### config.mk
export PLATFORM = ihp-sg13g2
export DESIGN_NAME = lfsr_stream_decryptor
export DESIGN_NICKNAME = d
export VERILOG_FILES = /design/src/rtl/lfsr_stream_decryptor.sv
export SDC_FILE = /design/constraint.sdc
export NUM_CORES = 1
export LEC_CHECK = 0
export ABC_AREA = 1
export CORE_ASPECT_RATIO = 0.75
export CORE_MARGIN = 20
export CORE_UTILIZATION = 30
export CTS_BUF_LIST = sg13g2_buf_2 sg13g2_buf_4 sg13g2_buf_8
export CTS_CLUSTER_SIZE = 6
export DETAILED_ROUTE_END_ITERATION = 10
export DONT_BUFFER_PORTS = 1
export SLEW_MARGIN = 40
export SYNTH_ARGS = -nofsm -noshare
export SYNTH_HDL_FRONTEND = slang
export SYNTH_SLANG_ARGS = --single-unit
### constraint.sdc
create_clock -name clk -period 3.4 [get_ports clk]
set_clock_uncertainty 0.05 [all_clocks]
set_input_delay 0.68 -clock clk [delete_from_list [all_inputs] [get_ports clk]]
set_output_delay 0.68 -clock clk [all_outputs]
set_load 0.01 [all_outputs]
### src/rtl/lfsr_stream_decryptor.sv
// Receive-side stream decryptor: framed ciphertext bytes are XORed with an 8-bit LFSR keystream
// that reseeds on start-of-frame and advances only on bytes that are loaded into the output register.
module lfsr_stream_decryptor #(
  parameter logic [7:0] DEFAULT_SEED = 8'hAA,
  parameter int         MAX_LEN      = 64,
  parameter int         LEN_W        = 8
) (
  input  logic             clk,
  input  logic             reset,
  input  logic [7:0]       key_seed,
  input  logic             s_valid,
  output logic             s_ready,
  input  logic [7:0]       s_data,
  input  logic             s_sof,
  input  logic             s_eof,
  output logic             m_valid,
  input  logic             m_ready,
  output logic [7:0]       m_data,
  output logic             m_sof,
  output logic             m_eof,
  output logic             frame_done,
  output logic [LEN_W-1:0] frame_len,
  output logic             err_nosof,
  output logic             err_resync,
  output logic             err_overlen,
  output logic             state_dbg
);

  // Handshake: a byte moves on either side only when valid and ready are both high in the
  // same cycle; s_ready depends only on the output register state and m_ready.

  typedef enum logic {IDLE = 1'b0, FRAME = 1'b1} state_t;

  localparam logic [LEN_W-1:0] MAX_LEN_V = LEN_W'(MAX_LEN);

  state_t           state;
  logic [7:0]       lfsr;
  logic [LEN_W-1:0] len;

  logic             accept;
  logic             load;
  logic [7:0]       seed;
  logic [7:0]       key;
  logic [LEN_W-1:0] new_len;
  logic             hit_max;

  function automatic logic [7:0] lfsr_step(input logic [7:0] q);
    return {q[6:0], q[7] ^ q[5] ^ q[4] ^ q[3]};
  endfunction

  assign s_ready   = !m_valid || m_ready;
  assign state_dbg = (state == FRAME);

  always_comb begin
    accept  = s_valid && s_ready;
    // A zero seed would lock the LFSR at zero forever.
    seed    = (key_seed == 8'h00) ? DEFAULT_SEED : key_seed;
    key     = s_sof ? seed : lfsr;
    new_len = s_sof ? LEN_W'(1) : len + LEN_W'(1);
    hit_max = (new_len == MAX_LEN_V);
    load    = accept && (s_sof || state == FRAME);
  end

  always_ff @(posedge clk) begin
    if (reset) begin
      state       <= IDLE;
      lfsr        <= DEFAULT_SEED;
      len         <= '0;
      m_valid     <= 1'b0;
      m_data      <= 8'h00;
      m_sof       <= 1'b0;
      m_eof       <= 1'b0;
      frame_done  <= 1'b0;
      frame_len   <= '0;
      err_nosof   <= 1'b0;
      err_resync  <= 1'b0;
      err_overlen <= 1'b0;
    end else begin
      frame_done  <= 1'b0;
      err_nosof   <= 1'b0;
      err_resync  <= 1'b0;
      err_overlen <= 1'b0;
      if (m_valid && m_ready) m_valid <= 1'b0;
      if (load) begin
        m_valid    <= 1'b1;
        m_data     <= s_data ^ key;
        m_sof      <= s_sof;
        lfsr       <= lfsr_step(key);
        len        <= new_len;
        err_resync <= s_sof && (state == FRAME);
        if (s_eof || hit_max) begin
          // Overlength closes the frame as if eof had arrived on this byte.
          m_eof       <= 1'b1;
          frame_done  <= 1'b1;
          frame_len   <= new_len;
          err_overlen <= !s_eof;
          state       <= IDLE;
        end else begin
          m_eof <= 1'b0;
          state <= FRAME;
        end
      end else if (accept) begin
        err_nosof <= 1'b1;
      end
    end
  end

endmodule

==> impl_metrics.csv, run 1 <==
group,metric,value,unit
outcome,status,"finished clean",
place,port_buffers,0,
place,gp_congestion,0.4992,
clocking,postCtsSetupRepairBufs,0,
critical_path,max_stage_delay,0.21,ns
pwr,power.total,0.9391,mW
yosys,synth.cell_area,3703,um2
critical_path,worstPathRequired,3.45,ns
route,wl,6.796,mm
pwr,power.share.clock,21.5,%
critical_path,worstSetupPathType,"in2reg",
pwr,pwr-share-seq,71.8,%
timing,slew_headroom,89.33,%
timing,max_freq,566.9,MHz
yosys,yosys.area.top_type_share,52.92,%
route,viasPerCell,5.324,
floorplanning,dieArea,22920,um2
route,detail_route.wl_per_cell,22.73,um
pwr,comb_power_share,6.7,%
yosys,syn_avg_cell_area,14.93,um2
place,post_dp_cell_area,3995,um2
critical_path,worstSetupEndpointType,"flip-flop",
timing,report.final.slew_viol_count,0,
pwr,p_sw_share,16.94,%
grt,grt_usage,4.265,%
floorplanning,design.core.area,11580,um2
floorplanning,ios,47,
timing,holdWs,0.2434,ns
clocking,clock_sinks,40,
layout,diodes,0,
route,ant_nets,0,
timing,finalSetupViolations,0,
pwr,p_per_area,227.6,nW/um2
layout,fin_util,35.62,%
floorplanning,row_count,24,
clocking,hold_buffers,0,
pwr,p_switching,0.1591,mW
route,dr.first_iter.drc_count,57,
route,drc,0,
timing,hold_viol,0,
pwr,p_leak,476.7,nW
timing,grt_setup_unrepaired,"false",
pwr,p_int,0.7795,mW
route,dr.pass1.iters,4,
layout,final_nets,323,
grt,grt_max_degree,12,
timing,min_period,1.764,ns
yosys,synthTopCellsByArea,"dfrbpq_1, nand2_1, o21ai_1",
pwr,ir_worst_vdd,0.004277,V
critical_path,crit_slowest_cell,"buf_1",
grt,antenna_found_initial,0,
flow_run,max-cap-violations,0,
clocking,cts.path.max_buffers,2,
grt,overflow,0,
floorplanning,fp.dieW,168.3,um
clocking,numCtsBuffers,9,
yosys,syn_inst,248,
layout,syn_to_final_growth,11.42,%
critical_path,cp-start-kind,"input port",
critical_path,arrival,1.82,ns
clocking,cts_resized,0,
layout,fin_area,4126,um2
place,dp_hpwl,5.623,mm
yosys,synth-seq-cells,40,
yosys,synth.distinct_cells,25,
yosys,synthFlopType,"dfrbpq_1",
clocking,clk_latency,0.23,ns
layout,nFillCells,764,
timing,setup_tns,0,ns
clocking,cts-root-buf,"buf_4",
clocking,path_clk_slew,0.04,ns
floorplanning,start_util,31.97,%
layout,final-seq-area,1960,um2
layout,final_layout_size_suffix_gt1_share,9.365,%
timing,tightest_slew,0.2675,ns
floorplanning,tap_cells,0,
critical_path,path_max_fanout,8,
yosys,yosysSeqAreaShare,52.92,%
route,dr_total_vias,1592,
critical_path,cp_cell_sequence,"nand2b_1, nand2_1, a21oi_2, inv_1, nor2_2, buf_1, inv_2, buf_1, a21oi_1, o21ai_1, o21ai_1",
floorplanning,die_h,136.2,um
layout,multi_input_area,1488,um2
min_path,min_path_type,"reg2reg",
clocking,cts_tree,"done",
timing,drv_fanout,0,
grt,grt_pass1_wl,10.53,mm
grt,grt_pass1_vias,1680,
clocking,h-tree-depth,3,
yosys,synth_top_cell_by_area,"dfrbpq_1",
yosys,ys_warn_count,1,
timing,finalCritPeriodShare,51.88,%
power by group through the flow:
stage | registers, mW | logic [mW] | clock network (mW)
2_1_floorplan | 0.678 | 0.0528 | 0
3_3_place_gp | 0.683 | 0.0621 | 0
3_5_place_dp | 0.683 | 0.0629 | 0
4_1_cts | 0.676 | 0.0632 | 0.211
5_1_grt | 0.677 | 0.0734 | 0.225
6_report | 0.674 | 0.0629 | 0.202
sequential cells by signal (all words and copies together), names as in the netlist, 8 cells and up:
| register | flops |
|---|---|
| lfsr | 8 |
| frame_len | 8 |
| m_data | 8 |
| len | 8 |
worst max-delay path: cells and delay by family:
family	cells	cell delay [ns]
AO/OA/AOI/OAI	4	0.32
AND/OR/NAND/NOR	3	0.31
buffers and inverters	4	0.50
cells in the final DEF, fill, tap and decap left out, types with 4 or more instances in the layout:
master    instances
nor3_2            6
buf_4             9
nor3_1            5
dfrbpq_1         40
inv_1            32
nand3_1           6
nand2b_1          4
a21oi_1           7
a22oi_1           5
nor2_1           33
nand2_1          48
tiehi            40
nand2_2           4
xor2_1            4
o21ai_1          29
nor2b_1           6
nor2_2            4
buf_1             9
layout make-up:
type,instances,share of cell area [%]
flip-flops and latches,40,47.49
multi-input cells,167,36.06
tie cells,40,7.036
inverters,34,4.661
clock buffers,9,3.166
repair buffers,9,1.583
stage by stage:
| stage | cells | setup WS [ns] |
|---|---|---|
| 2_1_floorplan | 287 | 1.871 |
| 3_3_place_gp | 290 | 1.447 |
| 3_5_place_dp | 290 | 1.385 |
| 4_1_cts | 299 | 1.627 |
| 5_1_grt | 299 | 1.510 |
| 6_report | 299 | 1.636 |
path summary, 6_finish.rpt:
check / slack (ns) / cells after the start / to / start
min: 0.24 / 2 / lfsr[6] / lfsr[6]
max reg2reg: 1.88 / 11 / m_data[3] / m_valid
min reg2reg: 0.24 / 2 / lfsr[6] / lfsr[6]
max: 1.64 / 11 / m_data[3] / m_ready
synth_stat cells, types with 2 or more instances:
master / count
o21ai_1: 29
buf_2: 3
nand2_2: 4
inv_1: 32
xor2_1: 4
nor2_2: 4
nor3_1: 5
nand2b_1: 4
nor2_1: 33
nor3_2: 6
a21oi_2: 2
a22oi_1: 5
xnor2_1: 2
nand2_1: 48
nor2b_1: 6
a21oi_1: 7
buf_1: 2
nand3_1: 6
dfrbpq_1: 40
routing by layer:
| metal | routed length (um) | GRT usage (%) |
|---|---|---|
| Metal4 | 71 | 0 |
| Metal2 | 3333 | 9.878 |
| Metal5 | 0 | 0 |
| Metal3 | 3392 | 7.490 |
cells by family (layout without fill, tap and decap cells):
group                     after synthesis  count (layout)  share of synthesized area, %
and+or+nand+nor                       117             117                         26.41
xor gates and xnor gates                6               6                         2.352
buffers and inverters                  40              52                         6.713
DFF                                    40              40                         52.92
AOI/OAI and AO/OA                      44              44                         11.41
other                                   1              40                        0.1960
Note: power is estimated with default switching activity, not from simulation.
==> run 2, diff against run 1 <==
--- a/config.mk
+++ b/config.mk
@@ -5,7 +5,7 @@
 export SDC_FILE = /design/constraint.sdc
 export NUM_CORES = 1
 export LEC_CHECK = 0
-export ABC_AREA = 1
+export ABC_AREA = 0
 export CORE_ASPECT_RATIO = 0.75
 export CORE_MARGIN = 20
 export CORE_UTILIZATION = 30
==> constraint.sdc (replaced) <==
create_clock -name clk -period 1.6 [get_ports clk]
set_clock_uncertainty 0.05 [all_clocks]
set_input_delay 0.32 -clock clk [delete_from_list [all_inputs] [get_ports clk]]
set_output_delay 0.32 -clock clk [all_outputs]
set_load 0.01 [all_outputs]
==> run 2 against run 1 <==
Compared with the run above:
- worst setup slack got worse by 1.3 ns
- die area increased by 3.8%
- core utilization shrank 1.1 points
- synthesized area increased by 5.2%
- wire length is 7.8% higher
- first-iteration DRC count rose by 25%
- sequential share of layout area down 1.6 points
- final area grew 3.5%
- total power grew 110%
- register-to-register slack worse by 1.6 ns
- sequential power up 110%
- highest routed layer is now Metal5
==> impl_metrics.csv, run 2 <==
group,metric,value,unit
yosys,synth_common_cells,"dfrbpq_1, nand2_1, a21oi_1, o21ai_1, nor2_1",
route,wl,7.325,mm
yosys,yosys.area.top_type_share,50.28,%
critical_path,path_max_fanout,8,
grt,grt_pass1_vias,1688,
place,port_buffers,0,
yosys,synth.cell_area,3897,um2
floorplanning,row_count,25,
clocking,path_clk_slew,0.04,ns
min_path,hold_depth,1,
timing,drv_fanout,0,
clocking,cts_tree,"done",
clocking,cts_resized,0,
place,dp_slack,0.2857,ns
timing,timing.final.ws_setup,0.3132,ns
place,dp_hpwl,5.745,mm
pwr,power.total,1.992,mW
timing,setup_tns,0,ns
timing,finalCritPeriodShare,80.42,%
outcome,status,"finished clean",
timing,report.final.slew_viol_count,0,
min_path,min_path_type,"in2reg",
timing,hold_viol,0,
yosys,synth-seq-cells,40,
layout,final_cell_mix,"dfrbpq_1, tiehi, nand2_1",
critical_path,r2r_cells,6,
layout,final_nets,304,
critical_path,worstSetupEndpointType,"flip-flop",
pwr,p_per_area,466.6,nW/um2
route,viasPerCell,5.854,
grt,grt_usage,4.301,%
yosys,synth.distinct_cells,28,
route,dr.first_iter.drc_count,71,
clocking,clk_latency,0.23,ns
layout,final_layout_size_suffix_gt1_share,6.071,%
floorplanning,tap_cells,0,
yosys,yosysMostFrequentCell,"dfrbpq_1",
clocking,h-tree-depth,3,
timing,tightest_slew,0.2112,ns
pwr,p_leak,517.4,nW
yosys,synthFlopType,"dfrbpq_1",
timing,slew_headroom,91.58,%
floorplanning,design.core.area,12380,um2
clocking,postCtsSetupRepairBufs,0,
yosys,syn_avg_cell_area,16.80,um2
critical_path,arrival,1.33,ns
floorplanning,start_util,31.47,%
clocking,cts-root-buf,"buf_4",
route,dr.pass1.iters,4,
grt,grt_max_degree,31,
flow_run,max-cap-violations,0,
floorplanning,die_h,138.7,um
grt,antenna_found_initial,0,
yosys,synthTopCellsByArea,"dfrbpq_1, a21oi_1, nand2_1",
layout,diodes,0,
timing,min_period,1.287,ns
clocking,clock_sinks,40,
pwr,ir_worst_vdd,0.002395,V
yosys,yosysSeqAreaShare,50.28,%
grt,overflow,0,
clocking,cts.path.max_buffers,2,
clocking,hold_buffers,0,
yosys,ys_warn_count,1,
critical_path,cp-start-kind,"flip-flop",
timing,finalSetupViolations,0,
timing,grt_setup_unrepaired,"false",
yosys,synth_top_cell_by_area,"dfrbpq_1",
timing,max_freq,777.1,MHz
route,drc,0,
layout,syn_to_final_growth,9.544,%
floorplanning,fp.dieW,171.6,um
route,ant_nets,0,
place,gp_congestion,0.5092,
clocking,numCtsBuffers,9,
floorplanning,ios,47,
route,detail_route.wl_per_cell,26.16,um
critical_path,worstPathRequired,1.65,ns
grt,grt_pass1_wl,11.17,mm
yosys,syn_inst,232,
layout,nFillCells,815,
route,dr_total_vias,1639,
floorplanning,dieArea,23800,um2
critical_path,worstSetupPathType,"reg2reg",
[run 2: per-stage QoR]
step                std cells  area, um2  utilization [%]  hold slack, ns
finish                    280       4269            34.48         0.09522
floorplan                 271       4180                -          0.2229
CTS                       280       4269            34.48         0.07969
global route              280       4269            34.48         0.06658
detailed placement        271       4139            33.42          0.2369
global placement          271       4139            33.42          0.2318
[run 2: cell families after synthesis]
logic type             count (synthesis)  share of synthesized area, %
AND/OR/NAND/NOR                       95                         22.35
AO/OA/AOI/OAI                         52                         12.57
flip-flops                            40                         50.28
buffers and inverters                 20                         4.935
XOR/XNOR                              16                         5.959
multiplexers                           8                         3.725
other                                  1                        0.1862
[run 2: per-layer routing]
metal   vias up  track usage (%)  routed length [um]
Metal2      712            9.204                3477
Metal3       44            7.951                3655
Metal4        2           0.1512                 180
Metal1      881                -                   -
Metal5        -                0                  11
[run 2: final timing paths]
path	start	slack, ns	end
worst max register to register	len[0]	0.31	len[7]
worst max-delay path	len[0]	0.31	len[7]
worst min-delay path	reset	0.1	m_valid
worst min register to register	lfsr[2]	0.24	lfsr[2]
[run 2: layout make-up]
cell class | instances | area (um2) | area share, %
Sequential cell | 40 | 1960 | 45.90
Multi-Input combinational cell | 171 | 1738 | 40.71
Tie cell | 40 | 290.3 | 6.800
Clock buffer | 9 | 130.6 | 3.060
Timing Repair Buffer | 16 | 128.8 | 3.017
Inverter | 4 | 21.77 | 0.5100
[run 2: worst max-delay path: stages (launching register included)]
cell	delay, ns
dfrbpq_1	0.18
buf_1	0.17
and4_1	0.27
nand4_1	0.16
mux2_1	0.18
nand2_1	0.06
a21oi_1	0.08
[run 2: report_power, final]
part           internal [mW]  switching, mW
sequential              1.40         0.0258
combinational         0.0643         0.0831
clock                  0.206          0.215
total                   1.67          0.324
==> run 3, diff against run 2 <==
--- a/config.mk
+++ b/config.mk
@@ -5,7 +5,7 @@
 export SDC_FILE = /design/constraint.sdc
 export NUM_CORES = 1
 export LEC_CHECK = 0
-export ABC_AREA = 0
+export ABC_AREA = 1
 export CORE_ASPECT_RATIO = 0.75
 export CORE_MARGIN = 20
 export CORE_UTILIZATION = 30
==> constraint.sdc (replaced) <==
create_clock -name clk -period 1.1 [get_ports clk]
set_clock_uncertainty 0.05 [all_clocks]
set_input_delay 0.22 -clock clk [delete_from_list [all_inputs] [get_ports clk]]
set_output_delay 0.22 -clock clk [all_outputs]
set_load 0.01 [all_outputs]
==> run 3 against run 2 <==
Compared with the run above:
- the run now ends with hold timing, setup timing unresolved
- die area shrank 3.7%
- worst hold slack got worse by 0.10 ns
- register-to-register slack got worse by 0.37 ns
- combinational power rose by 78%
==> impl_metrics.csv, run 3 (synthesis results as in run 1) <==
group,metric,value,unit
timing,slew_headroom,91.37,%
pwr,power.total,2.969,mW
clocking,clock_sinks,40,
route,dr_total_vias,1704,
pwr,p_leak,448.8,nW
grt,grt_max_degree,12,
critical_path,cp_top_family,"simple AND/OR/NAND/NOR gates",
critical_path,cp_num_buf_inv,1,
floorplanning,die_h,136.2,um
route,drc,0,
floorplanning,start_util,31.97,%
critical_path,crit_slowest_cell,"dfrbpq_1",
grt,grt_pass1_vias,1883,
critical_path,worstSetupEndpointType,"flip-flop",
route,wl,7.344,mm
grt,antenna_found_initial,0,
pwr,ir_worst_vdd,0.005698,V
outcome,status,"finished, violations left",
place,port_buffers,0,
grt,overflow,0,
clocking,cts.path.max_buffers,2,
timing,tightest_slew,0.2163,ns
critical_path,cp-startpoint,"len[2]",
layout,syn_to_final_growth,24.06,%
route,ant_nets,0,
critical_path,cp-start-kind,"flip-flop",
floorplanning,dieArea,22920,um2
layout,final_common_cell,"nand2_1",
timing,hold_viol,4,
layout,final_cell_mix,"nand2_1, tiehi, dfrbpq_1",
clocking,path_clk_slew,0.04,ns
floorplanning,design.core.area,11580,um2
critical_path,max_stage_delay,0.19,ns
grt,grt_pass1_wl,11.70,mm
floorplanning,row_count,24,
layout,final_nets,365,
critical_path,cpMostUsedCell,"nand2_2",
layout,final_layout_size_suffix_gt1_share,17.30,%
clocking,clk_latency,0.22,ns
outcome,violations,"hold timing, setup timing",
layout,diodes,0,
critical_path,worstPathRequired,1.16,ns
timing,finalCritPeriodShare,104.7,%
route,viasPerCell,4.997,
critical_path,arrival,1.21,ns
critical_path,path_max_fanout,3,
timing,drv_fanout,0,
critical_path,reg2reg_from,"len[2]",
critical_path,cp_cell_sequence,"nand3_1, nor2_2, nand2_2, nor2_2, nand2_2, nand2_2, nand2_2, buf_2, nand2_1, a21oi_2",
place,dp_hpwl,6.057,mm
timing,timing.final.ws_setup,-0.05198,ns
clocking,cts-root-buf,"buf_4",
critical_path,worstSetupPathType,"reg2reg",
grt,grt_usage,4.660,%
min_path,min_path_type,"in2reg",
timing,grt_setup_unrepaired,"true",
place,gp_congestion,0.5022,
timing,holdWs,-0.008719,ns
place,post_dp_cell_area,4324,um2
timing,max_freq,868.1,MHz
route,dr.pass1.iters,4,
timing,min_period,1.152,ns
pwr,p_per_area,646.4,nW/um2
clocking,hold_buffers,1,
route,dr.first_iter.drc_count,65,
clocking,numCtsBuffers,9,
floorplanning,tap_cells,0,
floorplanning,fp.dieW,168.3,um
clocking,cts_tree,"done",
layout,fin_util,39.66,%
layout,instances_no_fill,341,
route,detail_route.wl_per_cell,21.54,um
min_path,hp-start,"reset",
place,placed_cells,326,
layout,nFillCells,766,
flow_run,max-cap-violations,0,
timing,finalSetupViolations,10,
clocking,h-tree-depth,3,
floorplanning,ios,47,
layout,fin_area,4594,um2
timing,report.final.slew_viol_count,0,
[run 3: per-layer routing]
layer	track usage, %	wire, um	up-vias
Metal5	0	0	-
Metal4	0	87	0
Metal3	8.457	3473	26
Metal2	10.42	3783	711
Metal1	-	-	967
[run 3: final timing paths]
| check | end | slack, ns | cells past startpoint |
|---|---|---|---|
| hold / removal | frame_len[6] | -0.009 | 1 |
| setup / recovery | frame_len[6] | -0.05 | 10 |
| setup reg to reg | frame_len[6] | -0.05 | 10 |
| hold reg to reg | lfsr[6] | 0.25 | 2 |
[run 3: final cells by class]
| cell class | instances | area [um2] | area share [%] |
|---|---|---|---|
| clock buffers | 9 | 130.6 | 2.844 |
| inverters | 34 | 199.6 | 4.344 |
| multi-input cells | 167 | 1535 | 33.41 |
| flip-flops and latches | 40 | 1961 | 42.69 |
| tie cells | 40 | 290.3 | 6.319 |
| repair buffers | 51 | 477.2 | 10.39 |
[run 3: what timing repair did]
action	in CTS	in global routing
gates resized for setup	7	17
pin swaps	5	3
setup buffers	1	4
endpoints found under the setup margin	9	35
cloned	0	0
hold endpoints to repair	9	8
[run 3: stage by stage]
step                TNS [ns]  worst slack, ns
CTS                  -0.5245         -0.07275
floorplan                  0          0.02901
global placement     -0.1895         -0.03604
global route          -1.503          -0.1476
finish               -0.3532         -0.05198
detailed placement   -0.6565         -0.06404
[run 3: power breakdown]
group          switching, mW  internal [mW]  total [mW]
registers             0.0386           2.04        2.08
logic                  0.151          0.113       0.264
clock network          0.323          0.300       0.623
